`config.mk`:
```
export PLATFORM = asap7
export DESIGN_NAME = forex_update_tx
export DESIGN_NICKNAME = d
export VERILOG_FILES = /design/src/rtl/forex_update_tx.sv
export SDC_FILE = /design/constraint.sdc
export NUM_CORES = 1
export LEC_CHECK = 0
export BUFFER_PORTS_ARGS = -buffer_cell BUFx4_ASAP7_75t_R
export CORE_ASPECT_RATIO = 0.9
export CORE_MARGIN = 2.5
export CORE_UTILIZATION = 53
export CORNER = WC
export DETAILED_ROUTE_END_ITERATION = 10
export GPL_ROUTABILITY_DRIVEN = 0
export MAX_ROUTING_LAYER = M5
export PLACE_DENSITY = 0.72
export SYNTH_ARGS = -nofsm -noshare
export SYNTH_HDL_FRONTEND = slang
export SYNTH_SLANG_ARGS = --single-unit
```
`constraint.sdc`:
```
# times in ps, capacitances in fF
create_clock -name clk -period 840 [get_ports clk]
set_clock_uncertainty 15 [all_clocks]
set_input_delay 84 -clock clk [delete_from_list [all_inputs] [get_ports clk]]
set_output_delay 84 -clock clk [all_outputs]
set_load 0.5 [all_outputs]
```
`src/rtl/forex_update_tx.sv`:
```
// forex_update_tx: Avalon-MM write master that drains a FIFO of (src, dst, weight) updates
// as a register-0 pair write followed by a register-1 weight write. Macro FOREX_TX_DEDUP_EN skips repeated pairs.
module forex_update_tx #(
    parameter int PRED_BITS   = 8,
    parameter int WEIGHT_BITS = 32,
    parameter int FIFO_DEPTH  = 8
) (
    input  logic                        clk,
    input  logic                        reset_n,
    input  logic                        in_valid,
    output logic                        in_ready,
    input  logic [PRED_BITS-1:0]        in_src,
    input  logic [PRED_BITS-1:0]        in_dst,
    input  logic [WEIGHT_BITS-1:0]      in_weight,
    output logic                        avm_chipselect,
    output logic                        avm_write,
    output logic [2:0]                  avm_address,
    output logic [WEIGHT_BITS-1:0]      avm_writedata,
    input  logic                        avm_waitrequest,
    output logic                        busy,
    output logic [$clog2(FIFO_DEPTH):0] level,
    output logic [15:0]                 sent
);
    localparam int AW = $clog2(FIFO_DEPTH);
    localparam int PW = 2 * PRED_BITS;
    localparam int EW = PW + WEIGHT_BITS;

    typedef enum logic [1:0] {IDLE, PAIR, WEIGHT} state_t;

    state_t                 state, state_nx;
    logic [EW-1:0]          mem [FIFO_DEPTH];
    logic [AW:0]            wr_ptr, rd_ptr, count;
    logic [AW-1:0]          rd_nxt_idx;
    logic                   full, empty, push, pop, beat, load, skip;
    logic [EW-1:0]          head_e, next_e, ld_e;
    logic                   wr_nx;
    logic [2:0]             addr_nx;
    logic [WEIGHT_BITS-1:0] data_nx;

    function automatic logic [WEIGHT_BITS-1:0] pack_pair(input logic [PW-1:0] pair);
        return WEIGHT_BITS'(pair);
    endfunction

    assign count      = wr_ptr - rd_ptr;
    assign full       = (wr_ptr[AW] != rd_ptr[AW]) && (wr_ptr[AW-1:0] == rd_ptr[AW-1:0]);
    assign empty      = (wr_ptr == rd_ptr);
    assign in_ready   = !full;
    assign push       = in_valid && !full;
    assign level      = count;
    assign beat       = avm_write && !avm_waitrequest;
    assign rd_nxt_idx = rd_ptr[AW-1:0] + AW'(1);
    assign head_e     = mem[rd_ptr[AW-1:0]];
    // When the last queued entry is popped while a new one is pushed, forward the new one
    // straight to the output registers so there is no idle gap.
    assign next_e     = (count > (AW+1)'(1)) ? mem[rd_nxt_idx] : {in_src, in_dst, in_weight};
    assign ld_e       = (state == WEIGHT) ? next_e : head_e;

`ifdef FOREX_TX_DEDUP_EN
    logic [PW-1:0] last_pair;
    logic          last_vld;

    always_ff @(posedge clk or negedge reset_n) begin
        if (!reset_n) begin
            last_vld  <= 1'b0;
            last_pair <= '0;
        end else if (state == PAIR && beat) begin
            last_vld  <= 1'b1;
            last_pair <= head_e[EW-1:WEIGHT_BITS];
        end
    end

    assign skip = last_vld && (ld_e[EW-1:WEIGHT_BITS] == last_pair);
`else
    assign skip = 1'b0;
`endif

    always_comb begin
        state_nx = state;
        wr_nx    = avm_write;
        addr_nx  = avm_address;
        data_nx  = avm_writedata;
        pop      = 1'b0;
        load     = 1'b0;
        case (state)
            IDLE: load = !empty;
            PAIR: begin
                if (beat) begin
                    state_nx = WEIGHT;
                    addr_nx  = 3'd1;
                    data_nx  = head_e[WEIGHT_BITS-1:0];
                end
            end
            WEIGHT: begin
                if (beat) begin
                    pop = 1'b1;
                    if (count > (AW+1)'(1) || push) begin
                        load = 1'b1;
                    end else begin
                        state_nx = IDLE;
                        wr_nx    = 1'b0;
                        addr_nx  = '0;
                        data_nx  = '0;
                    end
                end
            end
            default: state_nx = IDLE;
        endcase
        if (load) begin
            wr_nx = 1'b1;
            if (skip) begin
                state_nx = WEIGHT;
                addr_nx  = 3'd1;
                data_nx  = ld_e[WEIGHT_BITS-1:0];
            end else begin
                state_nx = PAIR;
                addr_nx  = 3'd0;
                data_nx  = pack_pair(ld_e[EW-1:WEIGHT_BITS]);
            end
        end
    end

    always_ff @(posedge clk or negedge reset_n) begin
        if (!reset_n) begin
            state          <= IDLE;
            avm_write      <= 1'b0;
            avm_chipselect <= 1'b0;
            avm_address    <= '0;
            avm_writedata  <= '0;
            busy           <= 1'b0;
            wr_ptr         <= '0;
            rd_ptr         <= '0;
            sent           <= '0;
        end else begin
            state          <= state_nx;
            avm_write      <= wr_nx;
            avm_chipselect <= wr_nx;
            avm_address    <= addr_nx;
            avm_writedata  <= data_nx;
            busy           <= !empty || avm_write;
            if (push) wr_ptr <= wr_ptr + (AW+1)'(1);
            if (pop) begin
                rd_ptr <= rd_ptr + (AW+1)'(1);
                sent   <= sent + 16'd1;
            end
        end
    end

    always_ff @(posedge clk) begin
        if (push) mem[wr_ptr[AW-1:0]] <= {in_src, in_dst, in_weight};
    end
endmodule
```
# ---- After elaboration in Yosys (flattened, before gate mapping)
# Memories as Yosys holds them, arrays and structs flattened.
# Index checks and enable logic that the tools add are counted.
dict set report totals {
  reg_bits 63
  ramBits 384
  inputBits 52
  output_inout_bits 59
  wordCells 68
  n_memories 1
}
dict set report op_classes {
  addsub 5
  magnitude_cmp 1
  n_eq_ne 10
  muxes 28
  reduce_logical 15
}
# memory words word_bits read_ports rd_clocked_by_memory_dff wr line_no
set memory_table {}
lappend memory_table {mem 8 48 2 0 1 31} ;# logic [EW-1:0] mem [FIFO_DEPTH];
# cell count
set ops {}
lappend ops {{two-way mux 32 bit} 4}
lappend ops {{two-way mux 48 bit} 2}
lappend ops {{case mux 32 bit (2 select lines)} 1}
lappend ops {{adder 16 x 1 -> 16 bit, second input constant} 1}
lappend ops {{two-way mux 3 bit} 4}
lappend ops {{two-way mux 1 bit} 10}
lappend ops {{!= test 3 bit, second input constant} 3}
lappend ops {{adder 4 x 1 -> 4 bit, second input constant} 2}
lappend ops {{two-way mux 2 bit} 4}
lappend ops {{AND reduction 4 bit} 2}
lappend ops {{case mux 2 bit (3 select lines)} 1}
lappend ops {{case mux 3 bit (2 select lines)} 1}
lappend ops {{equality test 4 bit} 1}
lappend ops {{> comparator 4 x 1 -> 1 bit, second input constant} 1}
lappend ops {{!= test 2 bit, second input constant} 2}
lappend ops {{nonzero test 2 bit} 2}
lappend ops {{subtractor 4 bit} 1}
lappend ops {{adder 3 x 1 -> 3 bit, second input constant} 1}
lappend ops {{equality test 3 bit} 1}
lappend ops {{logical AND 1 bit} 3}
lappend ops {{logical NOT 1 bit} 3}
lappend ops {{AND reduction 3 bit} 1}
lappend ops {{nonzero test 3 bit} 1}
lappend ops {{equality test 2 x 1 -> 1 bit, second input constant} 1}
lappend ops {{other kinds (5)} 6}

# ---- Longest topological paths before layout
# Gate-level depths: netlist (run 1).
dict set report logic_depth {
  word_depth 10
  depth_mapped 12
  depth_no_buf 8
}

# ---- Worst setup path after synthesis (run 1)
# Ideal clock, no wire load.
dict set report synth_path {
  path_kind {register -> register}
  start {register rd_ptr[0]}
  end {register avm_writedata[5]}
  setup_time_ps 34.1
  arrival_time_ps 633.9
  required_time_ps 790.9
  slack_ps 157.0
  stages_incl_launch_ff 12
  n_path_buf 4
  synth_period_minus_slack_ps 683.0
  cell_sequence {DFFASRHQNx1 -> BUFx4f -> INVx1 -> BUFx2 -> BUFx2 -> NAND2x1 -> FAx1 -> NAND2x1 -> AO21x1 -> BUFx2 -> OA33x2 -> OA21x2}
}
dict set report synth_between {
  elab_chain_cells 10
  word_cells_on_any_way 24
  classes_between {add/sub (2); order compare (1); eq/ne (5); mux (8); reduce/logical (7); memory (1)}
}
# item line_no
set synth_rtl {}
lappend synth_rtl {{start, declared} 32} ;# logic [AW:0] wr_ptr, rd_ptr, count;
lappend synth_rtl {{start signal, assigned} 142} ;# rd_ptr <= rd_ptr + (AW+1)'(1);
lappend synth_rtl {{parallel branches: the longest is 10 deep, another holds subtractor 4 bit} --}
lappend synth_rtl {{end signal, assigned} 138} ;# avm_writedata <= data_nx;
lappend synth_rtl {{end, declared} 18} ;# output logic [WEIGHT_BITS-1:0] avm_writedata,
# Several ways; the timed one is not identified. The select of a mux whose other input is x is not followed.
# A chain may end at the register's enable or synchronous reset.

# ---- Worst setup path in the final report (run 1)
# Same ends and word-level chain as after synthesis.

==> impl_metrics.json, run 1 <==
{
  "final.period_utilization": 0.860,
  "clkSinkCount": 445,
  "clkLatencyLatePin_ps": 143,
  "synth_cell_types": 43,
  "pin_count": 111,
  "vias_per_cell": 8.03,
  "cts_buffer_depth": 3,
  "hp-class": "in2reg",
  "rsz0062_at_grt": "false",
  "relSlewSlack": 0.115,
  "synthArstFlopShare": 0.137,
  "timing.setup.tns_ps": 0,
  "ys.flop_type": "DFFHQNx1",
  "drtPass1Iterations": 6,
  "track_usage": 0.125,
  "root_buffer": "BUFx8",
  "grt_pass1_wl_um": 11000,
  "syn2layout_area_growth_pct": 6.97,
  "dieWidth_um": 30.9,
  "worstMarginPinSlew_ps": 283,
  "cpMostUsedCell": "NAND2x1",
  "hold_viol_final": 0,
  "portBuffers": 108,
  "vias": 22200,
  "mostFrequentLayoutCells": "AO21x1, NOR2x1, DFFHQNx1",
  "rows": 85,
  "cap_violations": 0,
  "final.min_clock_period_ps": 722,
  "wire_per_inst_um": 2.63,
  "nFillCells": 3033,
  "drc": 0,
  "seq_area_um2": 135,
  "endpoint_kind": "register",
  "dp_hpwl_um": 4590,
  "seq_area_frac_synth": 0.424,
  "max_freq_ghz": 1.38,
  "syn_area_per_cell_um2": 0.130,
  "path_max_fanout": 20,
  "detail-route-antenna-nets": 0,
  "drtIter0Drc": 610,
  "grt_max_degree": 88,
  "worst-setup-path-type": "reg2reg",
  "cpPeakStageDelay_ps": 134,
  "cts_setup_buffers": 0,
  "htree_levels": 1,
  "final_common_cell": "AO21x1",
  "totalWireLength_um": 7300,
  "layout.nets": 2590,
  "fp.dieArea_um2": 872,
  "drive_gt1_frac": 0.241,
  "setup_viol": 0,
  "critPathArrivalTime_ps": 814,
  "multi_input_area_um2": 156,
  "overflow": 0,
  "cts_tree": "done",
  "cp_cell_sequence": "INVx3 -> NAND2x1 -> FAx1 -> NAND2x1 -> AO21x1 -> AO221x1 -> OA21x2",
  "coreArea_um2": 592,
  "chipHeight_um": 28.3,
  "power_density_nw_per_um2": 8840,
  "status": "finished, final reports clean",
  "initial_utilization": 0.538,
  "irDropWorstVdd_mv": 3.56,
  "critPathLaunchType": "register",
  "ys_warn_count": 1,
  "placed_area_um2": 326,
  "synth_cells": 2460,
  "cellLeakagePower_nw": 3630,
  "cp_slowest_cell": "AO21x1",
  "stdcell_area_um2": 341,
  "cts_buffers": 25,
  "path_clk_slew_ps": 26,
  "slew_violations": 0,
  "worstPathRequired_ps": 932,
  "antenna_cells": 0,
  "syn-cell-area_um2": 319,
  "synth_seq_cells": 445,
  "grt_pass1_vias": 19400,
  "hold_ws_ps": 4.73
}
per-stage QoR:
stage / power, mW / setup WS [ps] / instances / utilization
2_1_floorplan: 2.44 / 157 / 2521 / -
3_3_place_gp: 2.63 / 163 / 2669 / 0.551
3_5_place_dp: 2.65 / 153 / 2669 / 0.551
4_1_cts: 3.00 / 141 / 2767 / 0.575
5_1_grt: 3.11 / 110 / 2769 / 0.576
6_report: 3.01 / 118 / 2769 / 0.576
repair_timing:
action                                  in CTS  in global routing
hold buffers                                52                  2
endpoints found under the hold margin      413                  2
endpoints found under the setup margin       0                  0
Yosys cell counts, types with 24 or more instances:
| cell type | n | area (µm²) |
|---|---|---|
| AND2x2 | 65 | 5.69 |
| AND3x1 | 45 | 3.94 |
| AO21x1 | 448 | 39.2 |
| AO221x1 | 41 | 5.98 |
| BUFx2 | 162 | 11.8 |
| BUFx3 | 56 | 4.90 |
| DFFASRHQNx1 | 61 | 23.1 |
| DFFHQNx1 | 384 | 112 |
| INVx1 | 220 | 9.62 |
| NAND2x1 | 103 | 9.01 |
| NOR2x1 | 409 | 35.8 |
| OA211x2 | 139 | 16.2 |
| OA21x2 | 34 | 3.47 |
| OAI21x1 | 47 | 5.48 |
| OR2x2 | 25 | 2.19 |
| OR3x1 | 37 | 3.24 |
| OR4x1 | 24 | 2.45 |
cell families (layout without fill, tap and decap cells):
family | count (synthesis) | after routing | share of synthesized area
and+or+nand+nor | 714 | 714 | 0.198
xor gates and xnor gates | 25 | 25 | 0.0127
buffers and inverters | 445 | 480 | 0.0852
other | 2 | 63 | 0.000274
AOI/OAI and AO/OA | 828 | 828 | 0.280
DFF | 445 | 445 | 0.424
adders and majority gates | 1 | 1 | 0.000640
per-layer routing:
layer  wire (µm)  global-route usage  vias to the layer above
M7             0                   -                        -
M2          2940               0.244                    12200
M6             0                   -                        0
M3          3270               0.184                     1514
M4           890              0.0246                      155
M1             -                   -                     8394
M5           194              0.0149                        0
registers in the layout, summed over array words and instances (netlist names):
| signal | cells |
|---|---|
| busy | 1 |
| avm_write | 1 |
| mem | 384 |
| state | 2 |
| sent | 16 |
| avm_address | 1 |
| wr_ptr | 4 |
| rd_ptr | 4 |
| avm_writedata | 32 |
report_power, final:
group / internal [mW] / leakage, nW / switching (mW)
Sequential: 0.952 / 1320 / 0.189
Combinational: 0.788 / 2090 / 0.720
Clock: 0.185 / 213 / 0.175
Total: 1.93 / 3630 / 1.08
worst max-delay path, delay by kind of cell, from the launching register on:
kind / cells / cell delay, ps
buffers and inverters: 1 / 56
DFF: 1 / 113
adders and majority gates: 1 / 119
and+or+nand+nor: 2 / 120
AOI/OAI and AO/OA: 3 / 259
layout make-up:
cell class / instances / area share
clock buffer: 36 / 0.0271
clock inverter: 10 / 0.00402
inverter: 221 / 0.0287
multi-input combinational: 1568 / 0.459
sequential: 445 / 0.396
tap: 213 / 0.0182
tie: 63 / 0.00808
timing repair buffer: 213 / 0.0590
path summary, 6_finish.rpt:
path | depth (start not counted) | startpoint | slack (ps) | to
setup / recovery | 7 | rd_ptr[0] | 118 | avm_writedata[5]
hold / removal | 3 | in_weight[26] | 5 | mem[3][26]
setup reg to reg | 7 | rd_ptr[0] | 118 | avm_writedata[5]
hold reg to reg | 1 | avm_write | 82 | avm_write
max in group asynchronous | 4 | reset_n | 701 | avm_writedata[27]
min in group asynchronous | 4 | reset_n | 12 | avm_write
Note: power is estimated with default switching activity, not from simulation.
==> run 2, diff against run 1 <==
Settings changed: RECOVER_POWER set to 100.
==> impl_metrics.json, run 2 (synthesis results as in run 1) <==
{
  "grt_max_degree": 88,
  "cpMostUsedCell": "AND3x1",
  "worstMarginPinSlew_ps": 472,
  "final.min_clock_period_ps": 763,
  "cp.depth": 7,
  "placed_area_um2": 326,
  "pin_count": 111,
  "drtPass1Iterations": 6,
  "wl_m4_um": 902,
  "hold_ws_ps": 5.87,
  "coreArea_um2": 592,
  "vias": 22300,
  "final_common_cell": "AO21x1",
  "wl_m2_um": 2930,
  "total_power_mw": 3.01,
  "worstPathRequired_ps": 946,
  "vias_per_cell": 8.06,
  "max_freq_ghz": 1.31,
  "antenna_cells": 0,
  "drc": 0,
  "cpPeakStageDelay_ps": 186,
  "path_clk_slew_ps": 25,
  "crit_end": "mem[2][8]",
  "relSlewSlack": -0.476,
  "violations": "slew limit",
  "dp_hpwl_um": 4590,
  "worstReg2RegStart": "wr_ptr[1]",
  "portBuffers": 108,
  "path_max_fanout": 56,
  "cp_slowest_cell": "BUFx2",
  "layout.nets": 2590,
  "cts_setup_buffers": 0,
  "timing.setup.tns_ps": 0,
  "clkLatencyLatePin_ps": 142,
  "critPathArrivalTime_ps": 868,
  "wire_per_inst_um": 2.63,
  "drive_gt1_frac": 0.241,
  "grt_pass1_wl_um": 11000,
  "mostFrequentLayoutCells": "AO21x1, NOR2x1, DFFHQNx1",
  "totalWireLength_um": 7290,
  "htree_levels": 1,
  "largest_reg_flops": 384,
  "critPathLaunchType": "register",
  "irDropWorstVdd_mv": 3.56,
  "stdcell_area_um2": 340,
  "cp_cell_sequence": "XOR2x2 -> OR4x1 -> AND3x1 -> AND3x1 -> BUFx2 -> NOR2x1 -> AO21x1",
  "root_buffer": "BUFx8",
  "cts_tree": "done",
  "drtIter0Drc": 579,
  "r2r_cells": 7,
  "initial_utilization": 0.538,
  "cap_violations": 0,
  "cellLeakagePower_nw": 3590,
  "cp_num_buf_inv": 1,
  "wl_m3_um": 3270,
  "worst-setup-path-type": "reg2reg",
  "hold_viol_final": 0,
  "endpoint_kind": "register",
  "r2r_end": "mem[2][8]",
  "rows": 85,
  "power_density_nw_per_um2": 8850,
  "crit_family": "simple AND/OR/NAND/NOR gates",
  "track_usage": 0.125,
  "final.period_utilization": 0.908,
  "rsz0062_at_grt": "false",
  "status": "finished, violations left",
  "setup_viol": 0,
  "slew_violations": 107,
  "rrSetupSlack_ps": 77,
  "cts_buffer_depth": 3,
  "clkSinkCount": 445,
  "cts_buffers": 25,
  "syn2layout_area_growth_pct": 6.75,
  "dieWidth_um": 30.9,
  "detail-route-antenna-nets": 0,
  "cp-startpoint": "wr_ptr[1]",
  "grt_pass1_vias": 19400,
  "fp.dieArea_um2": 872,
  "chipHeight_um": 28.3,
  "overflow": 0,
  "hp-class": "in2reg"
}
run 2: worst register-to-register path: stages, from the launching register on:
cell and delay [ps]:
DFFASRHQNx1 149, XOR2x2 77, OR4x1 39, AND3x1 65
AND3x1 51, BUFx2 186, NOR2x1 115, AO21x1 45
run 2: power breakdown:
| group | leakage, nW | total, mW | switching (mW) | internal (mW) |
|---|---|---|---|---|
| Sequential | 1320 | 1.14 | 0.189 | 0.952 |
| Clock | 213 | 0.360 | 0.175 | 0.185 |
| Combinational | 2050 | 1.51 | 0.719 | 0.788 |
| Total | 3590 | 3.01 | 1.08 | 1.93 |
run 2: metal layers:
| metal | part of all wire | vias up | global-route usage |
|---|---|---|---|
| M1 | - | 8394 | - |
| M3 | 0.45 | 1498 | 0.184 |
| M6 | 0 | 0 | - |
| M7 | 0 | - | - |
| M4 | 0.12 | 154 | 0.0246 |
| M2 | 0.40 | 12300 | 0.244 |
| M5 | 0.026 | 0 | 0.0149 |
run 2: worst min path at each step:
stage	from	end	slack (ps)	cells past startpoint
after global routing	in_weight[26]	mem[7][26]	0.05	3
after CTS	in_weight[23]	mem[6][23]	0.5	3
after global placement	mem[0][17]	mem[0][17]	81	2
after floorplan	reset_n	avm_address[0]	41	0
final	in_weight[26]	mem[3][26]	6	3
after detailed placement	avm_write	avm_write	83	1
run 2: area by class of cell:
type	instances	area (µm²)
Multi-Input combinational cell	1568	156
Inverter	221	9.78
Fill cell	3043	252
Clock buffer	36	9.23
Tie cell	63	2.76
Timing Repair Buffer	213	19.4
Sequential cell	445	135
Tap cell	213	6.21
Clock inverter	10	1.37
run 2: what timing repair did:
action	in CTS	in global routing
setup endpoints to repair	0	0
hold buffers	52	2
hold endpoints to repair	413	2
run 2: per-stage QoR:
step / setup WS [ps] / instances / util
floorplan: 157 / 2521 / -
global placement: 163 / 2669 / 0.551
detailed placement: 153 / 2669 / 0.551
CTS: 141 / 2767 / 0.575
global route: 59.0 / 2769 / 0.574
finish: 77.4 / 2769 / 0.574
